`config.mk`:
```
export PLATFORM = ihp-sg13g2
export DESIGN_NAME = bus
export DESIGN_NICKNAME = d
export VERILOG_FILES = /design/src/rtl/bus.sv
export SDC_FILE = /design/constraint.sdc
export NUM_CORES = 1
export LEC_CHECK = 0
export BUFFER_PORTS_ARGS = -buffer_cell sg13g2_buf_4
export CAP_MARGIN = 20
export CORE_AREA = 20 20 298 301
export DETAILED_ROUTE_END_ITERATION = 12
export DIE_AREA = 0 0 318 321
export GPL_TIMING_DRIVEN = 1
export HOLD_SLACK_MARGIN = 0.08
export PLACE_DENSITY = 0.3
export RECOVER_POWER = 25
export SETUP_SLACK_MARGIN = 0.05
export SYNTH_ARGS = -nofsm -noshare
export SYNTH_HDL_FRONTEND = slang
export SYNTH_SLANG_ARGS = --single-unit
```
`constraint.sdc`:
```
create_clock -name clk -period 0.8 [get_ports clk]
set_input_delay 0.16 -clock clk [delete_from_list [all_inputs] [get_ports clk]]
set_output_delay 0.16 -clock clk [all_outputs]
set_load 0.1 [all_outputs]
```
`src/rtl/bus.sv`:
```
// Single-cycle interconnect: instruction fetch and store buffer masters to the TCM and CLINT slaves.
// Request strobes and offsets are combinational; acks and read-data selection are registered one cycle.
module bus #(
   parameter int ADDR_WIDTH        = 32,
   parameter int INSTRUCTION_WIDTH = 32,
   parameter int FETCH_WIDTH       = 4,
   parameter int REG_DATA_WIDTH    = 32,
   parameter int BUS_DATA_WIDTH    = INSTRUCTION_WIDTH * FETCH_WIDTH,
   parameter int SIZE_WIDTH        = 2,
   parameter logic [ADDR_WIDTH-1:0] TCM_ADDR   = 32'h8000_0000,
   parameter logic [ADDR_WIDTH-1:0] TCM_SIZE   = 32'h0001_0000,
   parameter logic [ADDR_WIDTH-1:0] CLINT_ADDR = 32'h2000_0000,
   parameter logic [ADDR_WIDTH-1:0] CLINT_SIZE = 32'h0001_0000
) (
   input  logic                      clk,
   input  logic                      rst,
   input  logic [ADDR_WIDTH-1:0]     fetch_bus_addr,
   input  logic                      fetch_bus_read_req,
   output logic [BUS_DATA_WIDTH-1:0] bus_fetch_data,
   output logic                      bus_fetch_read_ack,
   input  logic [ADDR_WIDTH-1:0]     stbuf_bus_read_addr,
   input  logic [ADDR_WIDTH-1:0]     stbuf_bus_write_addr,
   input  logic [SIZE_WIDTH-1:0]     stbuf_bus_read_size,
   input  logic [SIZE_WIDTH-1:0]     stbuf_bus_write_size,
   input  logic [REG_DATA_WIDTH-1:0] stbuf_bus_data,
   input  logic                      stbuf_bus_read_req,
   input  logic                      stbuf_bus_write_req,
   output logic [REG_DATA_WIDTH-1:0] bus_stbuf_data,
   output logic                      bus_stbuf_read_ack,
   output logic                      bus_stbuf_write_ack,
   output logic [ADDR_WIDTH-1:0]     bus_tcm_fetch_addr,
   output logic                      bus_tcm_fetch_rd,
   input  logic [BUS_DATA_WIDTH-1:0] tcm_bus_fetch_data,
   output logic [ADDR_WIDTH-1:0]     bus_tcm_stbuf_read_addr,
   output logic [ADDR_WIDTH-1:0]     bus_tcm_stbuf_write_addr,
   output logic [SIZE_WIDTH-1:0]     bus_tcm_stbuf_read_size,
   output logic [SIZE_WIDTH-1:0]     bus_tcm_stbuf_write_size,
   output logic [REG_DATA_WIDTH-1:0] bus_tcm_stbuf_data,
   output logic                      bus_tcm_stbuf_rd,
   output logic                      bus_tcm_stbuf_wr,
   input  logic [BUS_DATA_WIDTH-1:0] tcm_bus_stbuf_data,
   output logic [ADDR_WIDTH-1:0]     bus_clint_read_addr,
   output logic [ADDR_WIDTH-1:0]     bus_clint_write_addr,
   output logic [SIZE_WIDTH-1:0]     bus_clint_read_size,
   output logic [SIZE_WIDTH-1:0]     bus_clint_write_size,
   output logic [REG_DATA_WIDTH-1:0] bus_clint_data,
   output logic                      bus_clint_rd,
   output logic                      bus_clint_wr,
   input  logic [BUS_DATA_WIDTH-1:0] clint_bus_data
);

   // One extra bit keeps a window that ends at the top of the address space from wrapping.
   function automatic logic in_window(input logic [ADDR_WIDTH-1:0] addr,
                                      input logic [ADDR_WIDTH-1:0] base,
                                      input logic [ADDR_WIDTH-1:0] size);
      logic [ADDR_WIDTH:0] top;
      top = {1'b0, base} + {1'b0, size};
      return ({1'b0, addr} >= {1'b0, base}) && ({1'b0, addr} < top);
   endfunction

   logic fetch_hit_tcm;
   logic rd_hit_tcm;
   logic rd_hit_clint;
   logic wr_hit_tcm;
   logic wr_hit_clint;

   logic fetch_vld_p1;
   logic rd_vld_p1;
   logic wr_vld_p1;
   logic fetch_sel_tcm_p1;
   logic rd_sel_tcm_p1;
   logic rd_sel_clint_p1;

   assign fetch_hit_tcm = in_window(fetch_bus_addr, TCM_ADDR, TCM_SIZE);
   assign rd_hit_tcm    = in_window(stbuf_bus_read_addr, TCM_ADDR, TCM_SIZE);
   assign rd_hit_clint  = in_window(stbuf_bus_read_addr, CLINT_ADDR, CLINT_SIZE);
   assign wr_hit_tcm    = in_window(stbuf_bus_write_addr, TCM_ADDR, TCM_SIZE);
   assign wr_hit_clint  = in_window(stbuf_bus_write_addr, CLINT_ADDR, CLINT_SIZE);

   // Stage p0: request side, offsets always driven, strobes gated by decode
   assign bus_tcm_fetch_addr       = fetch_bus_addr - TCM_ADDR;
   assign bus_tcm_fetch_rd         = fetch_bus_read_req & fetch_hit_tcm;

   assign bus_tcm_stbuf_read_addr  = stbuf_bus_read_addr - TCM_ADDR;
   assign bus_tcm_stbuf_write_addr = stbuf_bus_write_addr - TCM_ADDR;
   assign bus_tcm_stbuf_read_size  = stbuf_bus_read_size;
   assign bus_tcm_stbuf_write_size = stbuf_bus_write_size;
   assign bus_tcm_stbuf_data       = stbuf_bus_data;
   assign bus_tcm_stbuf_rd         = stbuf_bus_read_req & rd_hit_tcm;
   assign bus_tcm_stbuf_wr         = stbuf_bus_write_req & wr_hit_tcm;

   assign bus_clint_read_addr      = stbuf_bus_read_addr - CLINT_ADDR;
   assign bus_clint_write_addr     = stbuf_bus_write_addr - CLINT_ADDR;
   assign bus_clint_read_size      = stbuf_bus_read_size;
   assign bus_clint_write_size     = stbuf_bus_write_size;
   assign bus_clint_data           = stbuf_bus_data;
   assign bus_clint_rd             = stbuf_bus_read_req & rd_hit_clint;
   assign bus_clint_wr             = stbuf_bus_write_req & wr_hit_clint;

   // Stage p1: acks and read-path selectors, captured only for an actual request
   always_ff @(posedge clk) begin
      if (rst) begin
         fetch_vld_p1     <= 1'b0;
         rd_vld_p1        <= 1'b0;
         wr_vld_p1        <= 1'b0;
         fetch_sel_tcm_p1 <= 1'b0;
         rd_sel_tcm_p1    <= 1'b0;
         rd_sel_clint_p1  <= 1'b0;
      end else begin
         fetch_vld_p1     <= fetch_bus_read_req;
         rd_vld_p1        <= stbuf_bus_read_req;
         wr_vld_p1        <= stbuf_bus_write_req;
         fetch_sel_tcm_p1 <= fetch_bus_read_req & fetch_hit_tcm;
         rd_sel_tcm_p1    <= stbuf_bus_read_req & rd_hit_tcm;
         rd_sel_clint_p1  <= stbuf_bus_read_req & rd_hit_clint;
      end
   end

   assign bus_fetch_read_ack  = fetch_vld_p1;
   assign bus_stbuf_read_ack  = rd_vld_p1;
   assign bus_stbuf_write_ack = wr_vld_p1;

   assign bus_fetch_data = fetch_sel_tcm_p1 ? tcm_bus_fetch_data : '0;

   always_comb begin
      bus_stbuf_data = '0;
      if (rd_sel_tcm_p1)
         bus_stbuf_data = tcm_bus_stbuf_data[REG_DATA_WIDTH-1:0];
      else if (rd_sel_clint_p1)
         bus_stbuf_data = clint_bus_data[REG_DATA_WIDTH-1:0];
   end

   // Slaves return LSB-aligned load data; the upper lanes are never consumed.
   logic unused_hi;
   assign unused_hi = ^{tcm_bus_stbuf_data[BUS_DATA_WIDTH-1:REG_DATA_WIDTH],
                        clint_bus_data[BUS_DATA_WIDTH-1:REG_DATA_WIDTH]};

endmodule

```
==> metrics.cfg, run 1 <==
[outcome]
outcome=finished with violations
violations=negative setup slack

[finish]
layout-area-overhead-vs-synth_pct=283
final_core_util_pct=21.1
finish.net_count=1386
antennaDiodeCount=0
finish.cell_count_without_fillers=864
n_fill_cell=5380
final_design_area_no_fill_um2=16100
share_of_final_layout_standard_cells_stronger_than_drive_strength_1_pct=86.1

[clock_network]
cts_hold_buffers=0
clock-sinks=6
cts_tree=built
clkSlewWorstSetupHoldPaths_ps=20
htree_num_levels=1
cts_inserted_buffers=3
clock-root-buffer=buf_16
max-clock-path-buffers=2

[placement]
routabilityCongestion=0.658
numPortBuffers=492
placed_instance_area_um2=11400
placed_cells=849
detailed_place_hpwl_um=48800
pre_cts_ws_ps=-533

[sta]
worst_slew_pin_slew_ps=180
drv_slew=0
post-route-period-util_pct=148
relSlewSlack_pct=92.8
finalCriticalPeriod_ps=1180
setup_violations=167
fanout_violations=0
rsz0062_at_grt=true
layout_setup_ws_ps=-384
max_freq_mhz=845
finalHoldViolations=0

[drt]
drt_iter0_drc=145
drc=0
ant_nets=0
vias_per_cell=4.76
detailedRoute.firstPassIterationCount=4
dr_total_vias=4115
final_routed_wire_length_divided_by_cell_count_um=59.7
finalWirelength_um=51600

[global_route]
global_route.overflow_total=0
globalRouteTotalUtil_pct=6.37
grt_max_degree=9
first_global_vias=4881
antenna_found_initial=0
grt_pass1_wl_um=64000

[setup_path]
timing.critical_path.cells=buf_16 -> nor4_2 -> nand4_1 -> nor4_2 -> buf_2 -> buf_8
startpoint=fetch_bus_addr[25]
setup.worst_path.end=bus_tcm_fetch_rd
timing.critical_path.to_type=primary output
cpMaxStageDelayCell=nor4_2
worstSetupStartpointType=input port
crit_path_max_incr_delay_ps=230
timing.critical_path.fanout_max=2
path_buf_inv=3
timing.setup.critical_path_class=in2out
worst_ep_required_time_ps=640
critical_path_arrival_ps=1020
worstSetupPathDepth=6
critPathTopFamily=simple AND/OR/NAND/NOR gates
critPathMostFrequentCell=nor4_2

[power_and_ir_drop]
netSwitchingPower_w=0.00130
total_leakage_power_nw=4080
finalPower_w=0.00328
p_clk_share_pct=21.8
combinationalPowerShare_pct=65.5
intPower_w=0.00197
switching_share_pct=39.7
power_frac_seq_pct=12.7
peak_supply_drop_uv=5030
power_density_nw_per_um2=203

[synth]
yosysWarningCount=1
synth_cell_types=19
synth_top_cells_by_area=buf_1 42%, and2_1 28%, a22oi_1 8.2%
synthesis.instances=490
yosysSeqAreaShare_pct=6.98
post-synth-top-area-cell=buf_1
post_synth.cell_area_avg_um2=8.60
mappedNetlistArea_um2=4210
yosysTopAreaCellShare_pct=41.5
count_of_state_elements_after_synthesis=6

[floorplanning]
floorplan.io_pins=921
fp.coreArea_um2=76600
fp-row-count=73
die_area_um2=102000
die_w_um=318
initial_utilization_pct=5.50
tapcell.inserted=0
die_h_um=321

[job]
cap_viol_max_count=0

[min_path]
worstHoldPathType=in2reg

-- layout make-up --
| class | count | area, µm² | share of cell area, % |
|---|---|---|---|
| multi-input combinational | 199 | 2310 | 14.3 |
| inverter | 40 | 437 | 2.71 |
| tie | 6 | 43.5 | 0.270 |
| timing repair buffer | 609 | 12900 | 80.0 |
| clock buffer | 4 | 143 | 0.888 |
| sequential | 6 | 298 | 1.84 |
-- Yosys cell counts --
cell      instances
buf_1           241
and2_1          128
nand3b_1          1
nand4_1           3
nor3_1            3
dfrbpq_1          6
a22oi_1          32
nor2b_1           3
nor2_1            6
tiehi             1
nor4_2            1
or2_1             2
xnor2_1           4
buf_2             3
inv_1            40
nand2_1           3
nor4_1           11
nor2b_2           1
or3_1             1
-- how the worst min path moves through the flow --
| stage | startpoint | to | cells after the start | slack, ps |
|---|---|---|---|---|
| after floorplan | rst | bus_fetch_read_ack | 1 | 210 |
| after global placement | fetch_bus_addr[3] | bus_tcm_fetch_addr[3] | 0 | 320 |
| after detailed placement | fetch_bus_addr[3] | bus_tcm_fetch_addr[3] | 0 | 320 |
| after CTS | rst | bus_stbuf_read_ack | 2 | 200 |
| after global routing | rst | bus_stbuf_read_ack | 2 | 210 |
| final | rst | bus_stbuf_read_ack | 2 | 210 |
-- what timing repair did --
action / in CTS / in global routing
endpoints found under the setup margin: 193 / 190
setup buffers: 12 / 7
gates resized for setup: 331 / 43
gates cloned: 0 / 0
endpoints found under the hold margin: 0 / 0
pin swaps: 32 / 26
-- layer usage --
layer	routed length (µm)	global-route usage [%]	share of wire, %	up-vias
Metal1	-	-	-	2040
Metal2	22300	12.0	43	2031
Metal3	28800	13.1	56	38
Metal4	181	0.105	0.35	6
Metal5	291	0	0.56	-
-- cells by family after synthesis --
group / after synthesis / share of synthesized area, %
xor gates and xnor gates: 4 / 1.38
and+or+nand+nor: 163 / 35.9
DFF: 6 / 6.98
other: 1 / 0.172
AOI/OAI and AO/OA: 32 / 8.24
buffers and inverters: 284 / 47.3
-- registers in the layout, summed over array words and instances, names as in the netlist --
register             flops
rd_sel_tcm_p1            1
fetch_sel_tcm_p1         1
rd_sel_clint_p1          1
bus_stbuf_read_ack       1
bus_stbuf_write_ack      1
bus_fetch_read_ack       1
-- placed cells by master, fill, tap and decap left out --
| cell | n |
|---|---|
| inv_4 | 32 |
| nor3_2 | 3 |
| buf_1 | 55 |
| or2_1 | 2 |
| tiehi | 6 |
| nor2b_1 | 3 |
| nand4_1 | 3 |
| buf_4 | 282 |
| and2_2 | 128 |
| inv_8 | 1 |
| nor4_2 | 12 |
| xnor2_1 | 4 |
| dfrbpq_1 | 4 |
| inv_2 | 2 |
| buf_16 | 103 |
| nand2_2 | 2 |
| inv_1 | 4 |
| inv_16 | 1 |
| nor2_2 | 2 |
| nand2_1 | 1 |
| dfrbpq_2 | 2 |
| or3_1 | 1 |
| buf_8 | 160 |
| nor2b_2 | 1 |
| nor2_1 | 4 |
| nand3b_1 | 1 |
| buf_2 | 13 |
| a22oi_1 | 32 |
-- per-stage QoR --
step | setup TNS (ps) | hold WS (ps)
6_report | -29790 | 212
5_1_grt | -41410 | 214
4_1_cts | -36890 | 204
3_5_place_dp | -21240 | 320
3_3_place_gp | -17660 | 320
2_1_floorplan | -4970 | 213
-- power groups by stage --
stage,Sequential [W],Clock (W),Combinational (W)
2_1_floorplan,0.000444,0,0.00233
3_3_place_gp,0.000419,0,0.00197
3_5_place_dp,0.000420,0,0.00198
4_1_cts,0.000417,0.000718,0.00213
5_1_grt,0.000417,0.000733,0.00223
6_report,0.000417,0.000714,0.00215
(Power assumes the default switching activity.)
==> inputs of run 2 (changes only) <==
Settings changed: CORE_AREA 20 20 298 301 to 30 30 284 287, DIE_AREA 0 0 318 321 to 0 0 314 317, PLACE_DENSITY 0.3 to 0.34.
==> run 2 against run 1 <==
The run still ends with negative setup slack unresolved. Wire length is 4.9% higher. Hold slack lost 9.4 ps. Largest power group unchanged. Combinational power decreased by 4%. Cell count fell by 0.69%. Flip-flop and latch count did not move. Count of clock-buffer cells in the layout did not move. Largest cell class unchanged. Via count increased by 2.7%. Highest routed layer unchanged. Die area fell by 2.5%. Sequential share of layout area about the same. Critical path type unchanged. First-iteration DRC count up 22%. Worst setup slack gained 47 ps. Global-route usage rose by 0.42 points.
==> metrics.cfg, run 2 (synthesis gave the netlist of run 1 again) <==
[power_and_ir_drop]
finalPower_w=0.00290
peak_supply_drop_uv=11000
power_density_nw_per_um2=181
total_leakage_power_nw=3320
switching_share_pct=43.5
intPower_w=0.00164
p_clk_share_pct=14.1
power_frac_seq_pct=14.4
netSwitchingPower_w=0.00126
combinationalPowerShare_pct=71.5

[sta]
relSlewSlack_pct=90.5
worst_slew_pin_slew_ps=239
finalCriticalPeriod_ps=1140
rsz0062_at_grt=true
setup_violations=165
layout_setup_ws_ps=-337
max_freq_mhz=880
post-route-period-util_pct=142
finalHoldViolations=0
drv_slew=0
fanout_violations=0
fin_worst_hold_slack_ps=202

[global_route]
first_global_vias=4874
grt_pass1_wl_um=66200
grt_max_degree=9
global_route.overflow_total=0
antenna_found_initial=0
globalRouteTotalUtil_pct=6.79

[placement]
numPortBuffers=492
detailed_place_hpwl_um=50400
routabilityCongestion=0.639
placed_instance_area_um2=11200

[drt]
finalWirelength_um=54100
dr_total_vias=4226
detailedRoute.firstPassIterationCount=6
final_routed_wire_length_divided_by_cell_count_um=63.0
ant_nets=0
drt_iter0_drc=177
vias_per_cell=4.93
drc=0

[setup_path]
worst_ep_required_time_ps=640
timing.critical_path.fanout_max=2
worstSetupStartpointType=input port
critical_path_arrival_ps=980
timing.critical_path.to_type=primary output
setup.worst_path.end=bus_tcm_fetch_rd
timing.setup.critical_path_class=in2out
startpoint=fetch_bus_addr[25]

[floorplanning]
die_area_um2=99500
fp-row-count=67
fp.coreArea_um2=64200
tapcell.inserted=0
floorplan.io_pins=921
initial_utilization_pct=6.56
die_h_um=317
die_w_um=314

[clock_network]
cts_tree=built
max-clock-path-buffers=2
clkSlewWorstSetupHoldPaths_ps=20
cts_inserted_buffers=3
clock-root-buffer=buf_8
htree_num_levels=1
clock-sinks=6

[outcome]
outcome=finished with violations
violations=negative setup slack

[finish]
final_core_util_pct=25.0
n_fill_cell=4359
final_design_area_no_fill_um2=16000
final_common_cell=buf_4
share_of_final_layout_standard_cells_stronger_than_drive_strength_1_pct=85.0
finish.net_count=1380
most-common-layout-cells=307 x buf_4, 128 x and2_2, 117 x buf_8
layout-area-overhead-vs-synth_pct=281
antennaDiodeCount=0

[min_path]
min_path_cells=2
worstHoldPathType=in2reg

[job]
cap_viol_max_count=0

[run 2: what timing repair did]
action / CTS / global route
pin swaps: 50 / 38
setup buffers: 9 / 3
hold buffers: 0 / 0
resized for setup: 309 / 48
setup endpoints to repair: 172 / 174
hold endpoints to repair: 0 / 0
[run 2: stage by stage]
stage	setup WS (ps)	setup TNS (ps)	cells
6_report	-337	-29970	858
5_1_grt	-406	-41200	858
4_1_cts	-371	-36380	859
3_5_place_dp	-459	-16670	848
3_3_place_gp	-430	-17060	848
2_1_floorplan	-520	-4970	495
[run 2: power by group through the flow]
stage                     Clock (W)  Combinational (W)  Sequential (W)
after floorplan                   0            0.00233        0.000444
after global placement            0            0.00196        0.000419
after detailed placement          0            0.00197        0.000419
after CTS                  0.000407            0.00205        0.000416
after global routing       0.000423            0.00215        0.000417
final                      0.000409            0.00207        0.000416
[run 2: worst max-delay path, stage by stage]
cell and delay, ps:
buf_16 60, nor4_2 140, nand4_1 170, nor4_2 280
buf_8 180
[run 2: how the worst min path moves through the flow]
stage                            startpoint               endpoint
after floorplan                         rst     bus_fetch_read_ack
after global placement    fetch_bus_addr[0]  bus_tcm_fetch_addr[0]
after detailed placement  fetch_bus_addr[0]  bus_tcm_fetch_addr[0]
after CTS                               rst    bus_stbuf_write_ack
after global routing                    rst    bus_stbuf_write_ack
final                                   rst    bus_stbuf_write_ack
[run 2: per-layer routing]
metal	part of all wire [%]	routed length (µm)	track usage, %
Metal4	1.1	610	0.135
Metal2	43	23400	13.2
Metal3	55	29700	13.6
Metal5	0.62	335	0.120
[run 2: cell type report]
class	instances	area [µm²]	share of cell area, %
multi-input cells	199	2290	14.3
inverters	40	437	2.73
repair buffers	603	12900	80.4
tie cells	6	43.5	0.271
flip-flops and latches	6	298	1.85
clock buffers	4	78.0	0.486
==> inputs of run 3 (changes only) <==
Settings changed: CORE_AREA 30 30 284 287 to 30 30 286 289, CTS_CLUSTER_DIAMETER set to 50, DIE_AREA 0 0 314 317 to 0 0 316 319, PLACE_DENSITY 0.34 to 0.39.
Clock period 0.8 ns to 1.2 ns, I/O delays scaled along.
==> run 3 against run 2 <==
The run still ends with negative setup slack unresolved. Critical endpoint unchanged. Sequential power down 33%. Hold slack better by 70 ps. Highest routed layer unchanged. Die area up 1.3%. Via count down 4.1%. Final area down 24%. Worst setup slack better by 310 ps. Power down 38%. Critical path depth up 1. Sequential share of layout area up 0.57 points. Cell count down 5.4%. Flip-flop and latch count unchanged.
==> metrics.cfg, run 3 (synthesis gave the netlist of run 1 again) <==
[drt]
finalWirelength_um=50500
ant_nets=0
drt_iter0_drc=201
drc=0
vias_per_cell=4.99
final_routed_wire_length_divided_by_cell_count_um=62.2
dr_total_vias=4052
detailedRoute.firstPassIterationCount=4

[floorplanning]
initial_utilization_pct=6.42
die_h_um=319
die_area_um2=101000
fp.coreArea_um2=65600
floorplan.io_pins=921
fp-row-count=68
tapcell.inserted=0
die_w_um=316

[power_and_ir_drop]
total_leakage_power_nw=3520
peak_supply_drop_uv=1750
finalPower_w=0.00180
power_density_nw_per_um2=147

[finish]
final_core_util_pct=18.7
antennaDiodeCount=0
finish.net_count=1335
most-common-layout-cells=375 x buf_4, 137 x buf_8, 111 x and2_1
final_common_cell=buf_4
finish.cell_count_without_fillers=812
layout-area-overhead-vs-synth_pct=191
share_of_final_layout_standard_cells_stronger_than_drive_strength_1_pct=70.8
final_design_area_no_fill_um2=12200

[clock_network]
cts_hold_buffers=0
cts_inserted_buffers=3
max-clock-path-buffers=2
clkSlewWorstSetupHoldPaths_ps=20
cts_tree=built
clock-sinks=6
clock-root-buffer=buf_8
htree_num_levels=1

[placement]
pre_cts_ws_ps=-109
detailed_place_hpwl_um=48600
routabilityCongestion=0.643
placed_instance_area_um2=10200
placed_cells=800
numPortBuffers=492

[sta]
rsz0062_at_grt=true
post-route-period-util_pct=102
finalCriticalPeriod_ps=1230
finalHoldViolations=0
drv_slew=0
worst_slew_pin_slew_ps=159
relSlewSlack_pct=93.7
max_freq_mhz=816
setup_violations=1
fanout_violations=0
layout_setup_ws_ps=-25.4

[global_route]
grt_pass1_wl_um=60600
global_route.overflow_total=0
antenna_found_initial=0
globalRouteTotalUtil_pct=6.20
first_global_vias=4478
grt_max_degree=9

[setup_path]
worst_ep_required_time_ps=960
crit_path_max_incr_delay_ps=160
cpMaxStageDelayCell=buf_8
timing.critical_path.fanout_max=2
timing.setup.critical_path_class=in2out
timing.critical_path.to_type=primary output
timing.critical_path.cells=buf_8 -> nor4_2 -> nand4_1 -> buf_2 -> nor4_2 -> buf_8
worstSetupStartpointType=input port
critical_path_arrival_ps=990

[job]
cap_viol_max_count=0

[outcome]
outcome=finished with violations
violations=negative setup slack

[min_path]
worstHoldPathType=in2reg

==> run 3: worst paths after layout <==
path	startpoint	endpoint	slack, ps	cells past startpoint
max	fetch_bus_addr[17]	bus_tcm_fetch_rd	-30	6
min	fetch_bus_read_req	bus_fetch_read_ack	270	2
==> run 3: timing repair <==
item | 4_1_cts | 5_1_grt
resized for setup | 181 | 42
endpoints found under the setup margin | 128 | 111
setup buffers | 5 | 4
pin swaps | 16 | 32
==> run 3: where the power goes <==
group / switching (W) / internal (W) / total (W)
Clock: 0.0000721 / 0.000183 / 0.000259
Combinational: 0.000713 / 0.000553 / 0.00127
Sequential: 0.00000107 / 0.000276 / 0.000277
Total: 0.000786 / 0.00101 / 0.00180
==> run 3: final cells by class <==
type                       instances  area [µm²]
multi-input combinational        199        2060
fill                            4757       53400
clock buffer                       3        70.8
timing repair buffer             558        9510
inverter                          40         269
sequential                         6         298
tie                                6        43.5
==> run 3: stage by stage <==
stage,TNS [ps],hold slack [ps]
floorplan,-1040,293
global placement,-124,405
detailed placement,-126,405
CTS,-52.8,258
global route,-500,259
finish,-25.4,273
==> run 3: critical path, delay by kind of cell <==
family	cells	cell delay [ps]
simple gates	3	410
buf+inv	3	340
==> run 3: layer usage <==
layer	up-vias	wire length (µm)	global-route usage [%]
Metal4	8	1210	0.431
Metal5	-	8	0
Metal2	2033	23600	13.3
Metal1	1939	-	-
Metal3	72	25700	11.2
